**config.mk**
```make
export PLATFORM = asap7
export DESIGN_NAME = morse_seq_ctrl
export DESIGN_NICKNAME = d
export VERILOG_FILES = /design/src/rtl/morse_seq_ctrl.sv
export SDC_FILE = /design/constraint.sdc
export NUM_CORES = 1
export LEC_CHECK = 0
export ABC_AREA = 1
export BUFFER_PORTS_ARGS = -buffer_cell BUFx3_ASAP7_75t_R
export CORE_ASPECT_RATIO = 1.1
export CORE_UTILIZATION = 35
export CORNER = TC
export DETAILED_ROUTE_END_ITERATION = 16
export SLEW_MARGIN = 20
export SYNTH_ARGS = -nofsm -noshare
export SYNTH_HDL_FRONTEND = slang
export SYNTH_SLANG_ARGS = --single-unit
```
**constraint.sdc**
```tcl
# times in ps, capacitances in fF
create_clock -name clk -period 430 [get_ports clk]
set_clock_uncertainty 10 [all_clocks]
set_input_delay 21.5 -clock clk [delete_from_list [all_inputs] [get_ports clk]]
set_output_delay 21.5 -clock clk [all_outputs]
set_load 2 [all_outputs]
```
**src/rtl/morse_seq_ctrl.sv**
```systemverilog
// Morse symbol sequencer: snapshots five recorded durations, finds the
// leading run of nonzero fields and its minimum, classifies each counted
// field as dot or dash (dash when >= 2*min), hands the result downstream
// over a valid/ready handshake and then pulses a two-cycle recorder reset.
module morse_seq_ctrl #(
    parameter int unsigned WID = 32
) (
    input  logic             clk,
    input  logic             reset,
    input  logic             rec_end,
    input  logic [5*WID-1:0] rec_value,
    output logic             rec_rst,
    output logic [4:0]       sym_bits,
    output logic [2:0]       sym_len,
    output logic             sym_valid,
    input  logic             sym_ready,
    output logic             busy,
    output logic             err
);

    typedef enum logic [2:0] {
        StIdle,
        StScan,
        StClass,
        StOut,
        StClr
    } state_e;

    state_e                state_q, state_d;
    logic [4:0][WID-1:0]   buf_q, buf_d;
    logic [2:0]            idx_q, idx_d;
    logic [2:0]            len_q, len_d;
    logic [WID-1:0]        min_q, min_d;
    logic [4:0]            work_q, work_d;
    logic [4:0]            bits_q, bits_d;
    logic [2:0]            slen_q, slen_d;
    logic                  clr_cnt_q, clr_cnt_d;
    logic                  empty_q, empty_d;

    logic [WID-1:0]        field;
    logic                  last_idx;
    logic [WID:0]          field_ext;
    logic [WID:0]          min_x2;

    assign field     = buf_q[idx_q];
    assign last_idx  = (idx_q == 3'd4);
    // One extra bit so 2*min never wraps for large durations.
    assign field_ext = {1'b0, field};
    assign min_x2    = {min_q, 1'b0};

    // Next-state and datapath updates for the scan/classify/handshake sequence.
    always_comb begin
        state_d   = state_q;
        buf_d     = buf_q;
        idx_d     = idx_q;
        len_d     = len_q;
        min_d     = min_q;
        work_d    = work_q;
        bits_d    = bits_q;
        slen_d    = slen_q;
        clr_cnt_d = clr_cnt_q;
        empty_d   = empty_q;

        case (state_q)
            StIdle: begin
                if (rec_end) begin
                    buf_d   = rec_value;
                    idx_d   = 3'd0;
                    len_d   = 3'd0;
                    min_d   = '0;
                    work_d  = '0;
                    state_d = StScan;
                end
            end

            StScan: begin
                // Still counting only while every earlier field was nonzero.
                if ((len_q == idx_q) && (field != '0)) begin
                    len_d = len_q + 3'd1;
                    if ((len_q == 3'd0) || (field < min_q)) begin
                        min_d = field;
                    end
                end
                idx_d = idx_q + 3'd1;
                if (last_idx) begin
                    idx_d     = 3'd0;
                    clr_cnt_d = 1'b0;
                    empty_d   = (len_d == 3'd0);
                    state_d   = (len_d == 3'd0) ? StClr : StClass;
                end
            end

            StClass: begin
                work_d[idx_q] = (idx_q < len_q) && (field_ext >= min_x2);
                idx_d = idx_q + 3'd1;
                if (last_idx) begin
                    idx_d   = 3'd0;
                    bits_d  = work_d;
                    slen_d  = len_q;
                    state_d = StOut;
                end
            end

            StOut: begin
                if (sym_ready) begin
                    clr_cnt_d = 1'b0;
                    empty_d   = 1'b0;
                    state_d   = StClr;
                end
            end

            StClr: begin
                if (!clr_cnt_q) begin
                    clr_cnt_d = 1'b1;
                end else begin
                    clr_cnt_d = 1'b0;
                    empty_d   = 1'b0;
                    state_d   = StIdle;
                end
            end

            default: begin
                state_d = StIdle;
            end
        endcase
    end

    // State and datapath registers with synchronous active-high reset.
    always_ff @(posedge clk) begin
        if (reset) begin
            state_q   <= StIdle;
            buf_q     <= '0;
            idx_q     <= 3'd0;
            len_q     <= 3'd0;
            min_q     <= '0;
            work_q    <= '0;
            bits_q    <= '0;
            slen_q    <= 3'd0;
            clr_cnt_q <= 1'b0;
            empty_q   <= 1'b0;
        end else begin
            state_q   <= state_d;
            buf_q     <= buf_d;
            idx_q     <= idx_d;
            len_q     <= len_d;
            min_q     <= min_d;
            work_q    <= work_d;
            bits_q    <= bits_d;
            slen_q    <= slen_d;
            clr_cnt_q <= clr_cnt_d;
            empty_q   <= empty_d;
        end
    end

    assign sym_valid = (state_q == StOut);
    assign busy      = (state_q != StIdle);
    assign rec_rst   = (state_q == StClr);
    assign err       = (state_q == StClr) && !clr_cnt_q && empty_q;
    assign sym_bits  = bits_q;
    assign sym_len   = slen_q;

endmodule

```
==> results of run 1 <==
worst paths after layout:
check / end / slack (ps) / startpoint
worst min register to register: sym_len[2]$_SDFFE_PP0P_ / 44 / sym_len[2]$_SDFFE_PP0P_
worst max register to register: min_q[2]$_SDFFE_PP0P_ / -58 / idx_q[0]$_SDFFE_PP0P_
worst min-delay path: buf_q[62]$_SDFFE_PP0P_ / 3 / rec_value[62]
worst max-delay path: min_q[2]$_SDFFE_PP0P_ / -58 / idx_q[0]$_SDFFE_PP0P_
kinds of logic after synthesis:
family,share of synthesized area
AOI/OAI and AO/OA,0.361
and+or+nand+nor,0.229
buffers and inverters,0.0899
DFF,0.302
xor gates and xnor gates,0.0170
adders and majority gates,0.000632
tightest hold or removal path, stage by stage:
cell	delay, ps
BUFx2	15
BUFx3	16
BUFx2	17
OA21x2	22
BUFx2	17
synth_stat cells (4+ instances only):
cell	number
BUFx3	8
DFFHQNx1	215
AND3x1	10
OAI21x1	148
AOI22x1	30
NAND3x1	35
NAND2x1	240
XOR2x2	22
OAI22x1	26
OR3x1	4
OR2x2	10
OA211x2	42
NAND2x2	5
INVx1	234
AO21x1	23
AND2x2	38
NOR2x1	142
BUFx2	92
NOR3x1	11
INVx2	4
AOI21x1	141
OA21x2	248
per-layer routing:
| metal | vias up | routed length (µm) |
|---|---|---|
| M1 | 7525 | - |
| M2 | 10400 | 2270 |
| M3 | 896 | 3260 |
| M4 | 153 | 460 |
| M5 | 4 | 162 |
| M6 | 2 | 0 |
| M7 | - | 1 |
registers in the layout, summed over array words and instances (netlist names):
| register | count |
|---|---|
| sym_len | 3 |
| buf_q | 160 |
| min_q | 32 |
| idx_q | 3 |
| clr_cnt_q | 1 |
| state_q | 3 |
| work_q | 4 |
| sym_bits | 5 |
| len_q | 3 |
| empty_q | 1 |
what timing repair did:
action,CTS,global route
gates resized for setup,13,52
endpoints found under the setup margin,44,47
endpoints found under the hold margin,165,130
hold buffers,443,156
pin swaps,5,39
cloned,1,7
setup buffers,1,26
cell type report:
| type | instances | area (µm²) |
|---|---|---|
| fillers | 2900 | 292 |
| multi-input cells | 1187 | 128 |
| repair buffers | 984 | 82.7 |
| flip-flops and latches | 215 | 62.7 |
| inverters | 238 | 10.7 |
| well taps | 188 | 5.48 |
| clock buffers | 21 | 5.42 |
| clock inverters | 3 | 0.277 |
power groups by stage:
| stage | Clock (mW) | Sequential (mW) | Combinational, mW |
|---|---|---|---|
| final | 0.494 | 1.02 | 2.92 |
| after global routing | 0.515 | 1.03 | 3.04 |
| after CTS | 0.497 | 1.02 | 2.73 |
| after detailed placement | 0 | 1.04 | 2.53 |
| after global placement | 0 | 1.04 | 2.52 |
| after floorplan | 0 | 1.02 | 2.01 |
per-stage QoR:
| step | power, mW | utilization | hold slack [ps] | instances |
|---|---|---|---|---|
| final | 4.44 | 0.503 | 2.89 | 2836 |
| after detailed placement | 3.57 | 0.406 | 36.5 | 2178 |
| after global routing | 4.59 | 0.503 | -0.725 | 2836 |
| after CTS | 4.25 | 0.473 | -45.1 | 2647 |
| after floorplan | 3.04 | - | 18.4 | 1746 |
| after global placement | 3.56 | 0.406 | 35.9 | 2178 |
==> out/results.tsv, run 1 <==
metric	value	unit
clkTransAtPathRegs	17	ps
path_class	reg2reg	
p_seq_frac	0.230	
clk_latency	86	ps
grt_pass1_vias	17400	
crit_fanout	8	
avgSynthCellArea	0.119	µm²
ant_nets	0	
fmax	2050	MHz
ioPinCount	176	
dr.pass1.iters	4	
drv_slew	0	
cts_tree	built	
synth_top_area_frac	0.302	
p_leak	297	nW
violations	negative setup slack	
finalCritPeriodShare	1.14	
yosysSeqAreaShare	0.302	
layout-drive-gt1-share	0.537	
wl	6150	µm
placed_cell_area	239	µm²
crit_required	483	ps
synthArstFlopShare	0	
die_area	694	µm²
drc	0	
place.gp.congestion	0.607	
gr-usage-m2	0.228	
cp-start-kind	register	
vias_per_cell	6.71	
fin_setup_tns	-2190	ps
slew_headroom	0.319	
intPower	2.51	mW
powerDensity	15000	mW/mm²
globalRoutem4Util	0.0182	
cts.path.max_buffers	3	
synthesis.nets	1910	
final_cell_mix	BUFx2 (599), BUFx3 (323), OA21x2 (248)	
syn_inst	1746	
hold_violations	0	
area_growth	42.4	%
switching_power	1.94	mW
routedWlPerCell	2.17	µm
final_area	295	µm²
initial_core_util	0.353	
gr-usage-all-layers	0.101	
use_m3	0.220	
cp.depth	19	
overflow	0	
antenna_cells	0	
synth_flop_cell	DFFHQNx1	
setup_viol_count_final	44	
layout.cells.most_common	BUFx2	
grt_pass1_wl	9030	µm
syn-cell-area	208	µm²
vias	19000	
worst-path-buf-inv	6	
die_y	27.5	µm
slowest_delay	71	ps
power.share.combinational	0.658	
grt_max_degree	78	
rr_worst_depth	19	
cts_root_buf	BUFx8	
io_buffers	175	
worstPathArrival	541	ps
path_cells	BUFx6f > INVx8 > NAND2x2 > OAI22x1 > OAI21x1 > BUFx3 > NAND3x1 > NAND2x1 > NOR2x1 > NAND2x1 > NOR2x1 > BUFx3 > AOI21x1 > OAI21x1 > AOI21x1 > BUFx6f > BUFx12f > OAI21x1 > AOI21x1	
core	588	µm²
clock-sinks	215	
power_frac_clock	0.111	
dp_hpwl	4340	µm
netlist_top_cells_area	DFFHQNx1 (30%), OA21x2 (12%), NAND2x1 (10%)	
yosys_warnings	1	
synth_top_cell_by_area	DFFHQNx1	
pre_cts_ws	-42.3	ps
ys_seq_elements	215	
drt-initial-drc-count	212	
top_usage_layer	M2	
postLayoutSetupSlackWorst	-58.1	ps
h-tree-depth	1	
cts_buffers	14	
fp-row-count	94	
p_sw_frac	0.436	
min_path_cells	5	
nNetsFinal	2804	
worstSetupEndpointType	register	
rsz0062_at_grt	yes	
min_path_type	in2reg	
ys_types	32	
crit_slowest_cell	DFFHQNx2	
period_needed	488	ps
status	finished, violations left	
worst_slew_pin_slew	218	ps
die_w	25.2	µm
crit_family	buffers and inverters	
irDropWorstVdd	0.00479	V
maxCapViolCount	0	
No activity file was read; power rests on OpenSTA's default activity.
==> run 2, diff against run 1 <==
- CORE_MARGIN: default -> 1.5
==> out/results.tsv, run 2 (synthesis results as in run 1) <==
metric	value	unit	change
status	finished, violations left		
violations	negative setup slack		
min_from	rec_value[153]		
r2r_start	idx_q[1]$_SDFFE_PP0P_		
worst_slew_pin_slew	271	ps	+53.1 ps
finalCritPeriodShare	1.17		+0.0321
worstSetupEndpointType	register		
area_growth	42.1	%	
layout-drive-gt1-share	0.536		-0.000797
setup_viol_count_final	47		+6.8%
path_class	reg2reg		
powerDensity	15000	mW/mm²	about the same
holdPathEnd	buf_q[153]$_SDFFE_PP0P_		
cp-start-kind	register		
placed_cell_area	239	µm²	+0.12%
min_path_cells	5		unchanged
core	588	µm²	unchanged
die_area	748	µm²	+7.7%
hold_violations	0		unchanged
p_leak	294	nW	-0.94%
largest_reg_flops	160		unchanged
rsz0062_at_grt	yes		
final_cell_count_no_fill	2853		+0.60%
drt-initial-drc-count	249		+17%
layout.cells.most_common	BUFx2		
dr.pass1.iters	4		unchanged
dp_hpwl	4400	µm	+1.6%
fmax	1990	MHz	-2.8%
antenna_cells	0		unchanged
fin_setup_tns	-2640	ps	-451 ps
slew_headroom	0.153		-0.166
fp-row-count	94		unchanged
worstPathArrival	554	ps	+13 ps
vias	19000		+0.11%
cts_tree	built		
grt_pass1_vias	17300		-0.11%
die_y	28.5	µm	+3.6%
vias_per_cell	6.67		-0.49%
wl	6190	µm	+0.59%
nNetsFinal	2821		+0.61%
gr-usage-all-layers	0.0939		-0.00682
fill_cells	2899		-0.034%
io_buffers	175		unchanged
ff_latch_area	62.7	µm²	unchanged
crit_fanout	7		-1
min_path_type	in2reg		
multi_input_area	128	µm²	-0.32%
clk_latency	84	ps	-2 ps
h-tree-depth	1		unchanged
ioPinCount	176		unchanged
initial_core_util	0.353		unchanged
drv_slew	0		unchanged
routedWlPerCell	2.17	µm	about the same
maxCapViolCount	0		unchanged
drc	0		unchanged
postLayoutSetupSlackWorst	-71.9	ps	-13.8 ps
worstReg2RegEnd	min_q[11]$_SDFFE_PP0P_		
place.gp.congestion	0.585		-3.5%
ant_nets	0		unchanged
clock-sinks	215		unchanged
cts_root_buf	BUFx8		
r2r_setup_slack	-72	ps	-14 ps
irDropWorstVdd	0.00480	V	+0.27%
cts.path.max_buffers	3		unchanged
pre_cts_ws	-55.3	ps	-13.1 ps
top_register	buf_q		
rr_worst_depth	19		unchanged
dp_cells	2192		+0.64%
clkTransAtPathRegs	18	ps	about the same
period_needed	502	ps	+13.8 ps
final_cell_mix	BUFx2 (599), BUFx3 (353), OA21x2 (248)		
overflow	0		unchanged
grt_max_degree	100		+28%
cts_buffers	14		unchanged
final_area	295	µm²	-0.23%
die_w	26.2	µm	+4.0%
grt_pass1_wl	9040	µm	+0.17%
crit_required	482	ps	about the same
run 2: changes by cell type in the layout (fill, tap and decap cells not counted), moves of 3 or more:
cell / delta
AND2x4: +3
BUFx3: +30
NOR2x2: -9
BUFx4f: -5
AND2x2: -3
NOR2x1: +9
BUFx16f: -4
run 2: worst max-delay path by stage:
stage,startpoint,end,slack (ps),cells after the start
after floorplan,idx_q[1]$_SDFFE_PP0P_,min_q[10]$_SDFFE_PP0P_,-41,16
after global placement,idx_q[0]$_SDFFE_PP0P_,min_q[13]$_SDFFE_PP0P_,-52,18
after detailed placement,idx_q[0]$_SDFFE_PP0P_,min_q[16]$_SDFFE_PP0P_,-55,18
after CTS,idx_q[1]$_SDFFE_PP0P_,min_q[27]$_SDFFE_PP0P_,-55,17
after global routing,idx_q[1]$_SDFFE_PP0P_,min_q[2]$_SDFFE_PP0P_,-81,19
final,idx_q[1]$_SDFFE_PP0P_,min_q[11]$_SDFFE_PP0P_,-72,19
run 2: where the power goes:
part	switching, mW	total, mW	internal, mW
clock network	0.230	0.501	0.271
registers	0.115	1.02	0.903
logic	1.58	2.92	1.33
run 2: critical path: stages (launching register included):
cell and delay (ps):
DFFHQNx2 71, BUFx6f 28, NOR2x2 21, BUFx6f 25
BUFx6f 20, BUFx6f 18, AOI22x1 14, AOI21x1 22
NOR2x1 27, NAND2x1 12, OR4x1 40, NOR2x1 13
AOI21x1 15, NAND2x1 23, INVx2 16, AOI21x1 25
BUFx6f 27, BUFx12f 18, NAND2x1 11, AOI21x1 13
run 2: routing by layer:
metal | vias to the layer above | global-route usage | wire length [µm]
M1 | 7559 | - | -
M2 | 10500 | 0.208 | 2260
M3 | 863 | 0.206 | 3270
M4 | 161 | 0.0179 | 471
M5 | 0 | 0.0198 | 188
M6 | 0 | 0 | 0
M7 | - | 0 | 0
run 2: per-stage QoR:
step                power (mW)   util  hold WS (ps)
finish                    4.43  0.501          2.90
global route              4.58  0.501        0.0470
CTS                       4.31  0.479         -44.6
detailed placement        3.58  0.407          37.6
global placement          3.57  0.407          37.4
floorplan                 3.04      -          18.4
run 2: final cells by class:
class	instances	area share
Sequential cell	215	0.213
Tap cell	188	0.0186
Clock inverter	3	0.00173
Inverter	238	0.0362
Timing Repair Buffer	1001	0.279
Clock buffer	21	0.0186
Multi-Input combinational cell	1187	0.433
run 2: what timing repair did:
| action | CTS | global route |
|---|---|---|
| setup buffers | 22 | 14 |
| resized for setup | 32 | 21 |
| cloned | 4 | 4 |
| hold buffers | 449 | 145 |
| pin swaps | 16 | 35 |
| endpoints found under the setup margin | 45 | 47 |
| hold endpoints to repair | 166 | 124 |
==> run 3, diff against run 2 <==
--- a/config.mk
+++ b/config.mk
@@ -9,3 +9,3 @@
 export BUFFER_PORTS_ARGS = -buffer_cell BUFx3_ASAP7_75t_R
-export CORE_ASPECT_RATIO = 1.1
+export CORE_ASPECT_RATIO = 0.6
 export CORE_MARGIN = 1.5
@@ -14,2 +14,3 @@
 export DETAILED_ROUTE_END_ITERATION = 16
+export GPL_TIMING_DRIVEN = 0
 export SLEW_MARGIN = 20
==> constraint.sdc (replaced) <==
# times in ps, capacitances in fF
create_clock -name clk -period 430 [get_ports clk]
set_clock_uncertainty 10 [all_clocks]
set_input_delay 0 -clock clk [delete_from_list [all_inputs] [get_ports clk]]
set_output_delay 0 -clock clk [all_outputs]
set_load 2 [all_outputs]
==> out/results.tsv, run 3 (synthesis results as in run 1) <==
metric	value	unit	change
grt_pass1_wl	9950	µm	+10%
clkTransAtPathRegs	19	ps	about the same
clock-sinks	215		unchanged
globalRoutem4Util	0.0398		+0.0219
worstPathArrival	571	ps	+17 ps
vias	20900		+9.5%
wl	7430	µm	+20%
fill_cells	2984		+2.9%
die_w	34.4	µm	+31%
top_register	buf_q		
drc	0		unchanged
fmax	1940	MHz	-2.4%
cts_tree	built		
intPower	2.45	mW	-2.1%
cts.path.max_buffers	3		unchanged
routedWlPerCell	2.51	µm	+16%
postLayoutSetupSlackWorst	-84.5	ps	-12.6 ps
maxCapViolCount	0		unchanged
die_area	753	µm²	+0.62%
clk_latency	87	ps	+3 ps
switching_power	2.03	mW	+5.5%
place.gp.congestion	0.602		+2.8%
period_needed	514	ps	+12.6 ps
crit_required	487	ps	+4 ps
io_buffers	175		unchanged
core	584	µm²	-0.59%
die_y	21.9	µm	-23%
power_frac_clock	0.108		-0.005
dr.pass1.iters	4		unchanged
ant_nets	0		unchanged
cts_buffers	14		unchanged
area_growth	45.7	%	
gr-usage-m2	0.277		+0.0686
status	finished, violations left		
irDropWorstVdd	0.00612	V	+28%
final_cell_mix	BUFx2 (842), OA21x2 (248), BUFx3 (233)		
powerDensity	14800	mW/mm²	-1.4%
antenna_cells	0		unchanged
slew_headroom	0.732		+0.580
dp_hpwl	5230	µm	+19%
drv_slew	0		unchanged
p_sw_frac	0.454		+0.0184
wl_m4	1050	µm	+120%
h-tree-depth	1		unchanged
drt-m2-wl	2920	µm	+29%
grt_pass1_vias	17400		+0.36%
setup_viol_count_final	47		unchanged
hold_violations	1		+1
drt-initial-drc-count	310		+24%
p_leak	294	nW	-0.18%
power.share.combinational	0.666		+0.008
grt_max_degree	24		-76%
ioPinCount	176		unchanged
rsz0062_at_grt	yes		
fin_setup_tns	-3219	ps	-578 ps
finalCritPeriodShare	1.20		+0.0293
crit_fanout	10		+3
worst_slew_pin_slew	85.7	ps	-185 ps
path_class	reg2reg		
worstSetupEndpointType	register		
layout.cells.most_common	BUFx2		
top_usage_layer	M2		
vias_per_cell	7.05		+5.6%
nNetsFinal	2942		+4.3%
layout-drive-gt1-share	0.564		+0.0281
fp-row-count	69		-27%
largest_reg_flops	160		unchanged
p_seq_frac	0.226		-0.003
violations	negative hold slack, negative setup slack		
fin_hold_ws	-2.46	ps	-5.37 ps
wl_m3	3240	µm	-1.1%
use_m3	0.188		-0.0185
cp-start-kind	register		
initial_core_util	0.355		+0.00209
overflow	0		unchanged
gr-usage-all-layers	0.106		+0.0124
pre_cts_ws	-149	ps	-93.4 ps
min_path_type	in2reg		
cts_root_buf	BUFx8		
p_total	4.49	mW	+1.2%
-- run 3: cell types whose count changed in the layout (fill, tap and decap cells not counted), moves of 8 or more --
cell	before	now
NOR2x1	138	127
BUFx3	353	233
NOR2x2	6	17
BUFx6f	42	28
NAND2x1	222	213
BUFx12f	3	11
NAND2x2	23	32
BUFx2	599	842
-- run 3: layout make-up --
| class | count | area [µm²] | share of cell area |
|---|---|---|---|
| multi-input combinational | 1187 | 129 | 0.426 |
| timing repair buffer | 1016 | 78.8 | 0.261 |
| sequential | 215 | 62.7 | 0.207 |
| buffer | 106 | 10.9 | 0.0360 |
| inverter | 238 | 10.7 | 0.0353 |
| clock buffer | 20 | 5.09 | 0.0168 |
| tap | 173 | 5.04 | 0.0167 |
| clock inverter | 4 | 0.379 | 0.00125 |
-- run 3: timing repair --
action | CTS | global route
gates resized for setup | 86 | 21
pin swaps | 40 | 20
setup buffers | 52 | 17
endpoints found under the setup margin | 47 | 49
hold buffers | 437 | 330
cloned | 6 | 0
hold endpoints to repair | 186 | 174
-- run 3: path summary, 6_finish.rpt --
| kind | depth (start not counted) | start | end | slack, ps |
|---|---|---|---|---|
| max | 18 | idx_q[0]$_SDFFE_PP0P_ | min_q[26]$_SDFFE_PP0P_ | -84 |
| min | 6 | rec_value[117] | buf_q[117]$_SDFFE_PP0P_ | -2 |
| max reg2reg | 18 | idx_q[0]$_SDFFE_PP0P_ | min_q[26]$_SDFFE_PP0P_ | -84 |
| min reg2reg | 1 | sym_len[2]$_SDFFE_PP0P_ | sym_len[2]$_SDFFE_PP0P_ | 44 |
-- run 3: layer usage --
layer,part of all wire,vias up
M1,-,7801
M4,0.14,191
M3,0.44,1538
M2,0.39,11300
M7,0.00054,-
M6,0,2
M5,0.029,2
-- run 3: power by group through the flow --
stage	Sequential (mW)	Clock, mW	Combinational (mW)
global placement	1.04	0	2.39
finish	1.02	0.484	2.99
floorplan	1.02	0	2.01
global route	1.02	0.501	3.09
CTS	1.02	0.483	2.81
detailed placement	1.03	0	2.41
-- run 3: metrics by stage --
step,cell area [µm²],cells,utilization
6_report,302,2959,0.517
5_1_grt,302,2959,0.517
2_1_floorplan,209,1746,-
3_5_place_dp,229,2094,0.392
3_3_place_gp,229,2094,0.392
4_1_cts,276,2613,0.472
-- run 3: worst max-delay path, cell delays in order, from the launching register on --
cell and delay [ps]:
DFFHQNx2 82, BUFx6f 33, BUFx4f 32, NAND2x1 23
AOI21x1 16, OAI21x1 25, NAND2x2 20, INVx1 15
NAND2x1 10, OR4x1 42, NOR2x1 21, AOI21x1 18
NAND2x1 27, INVx2 15, AOI21x1 15, BUFx6f 27
BUFx12f 24, NAND2x1 11, AOI21x1 14
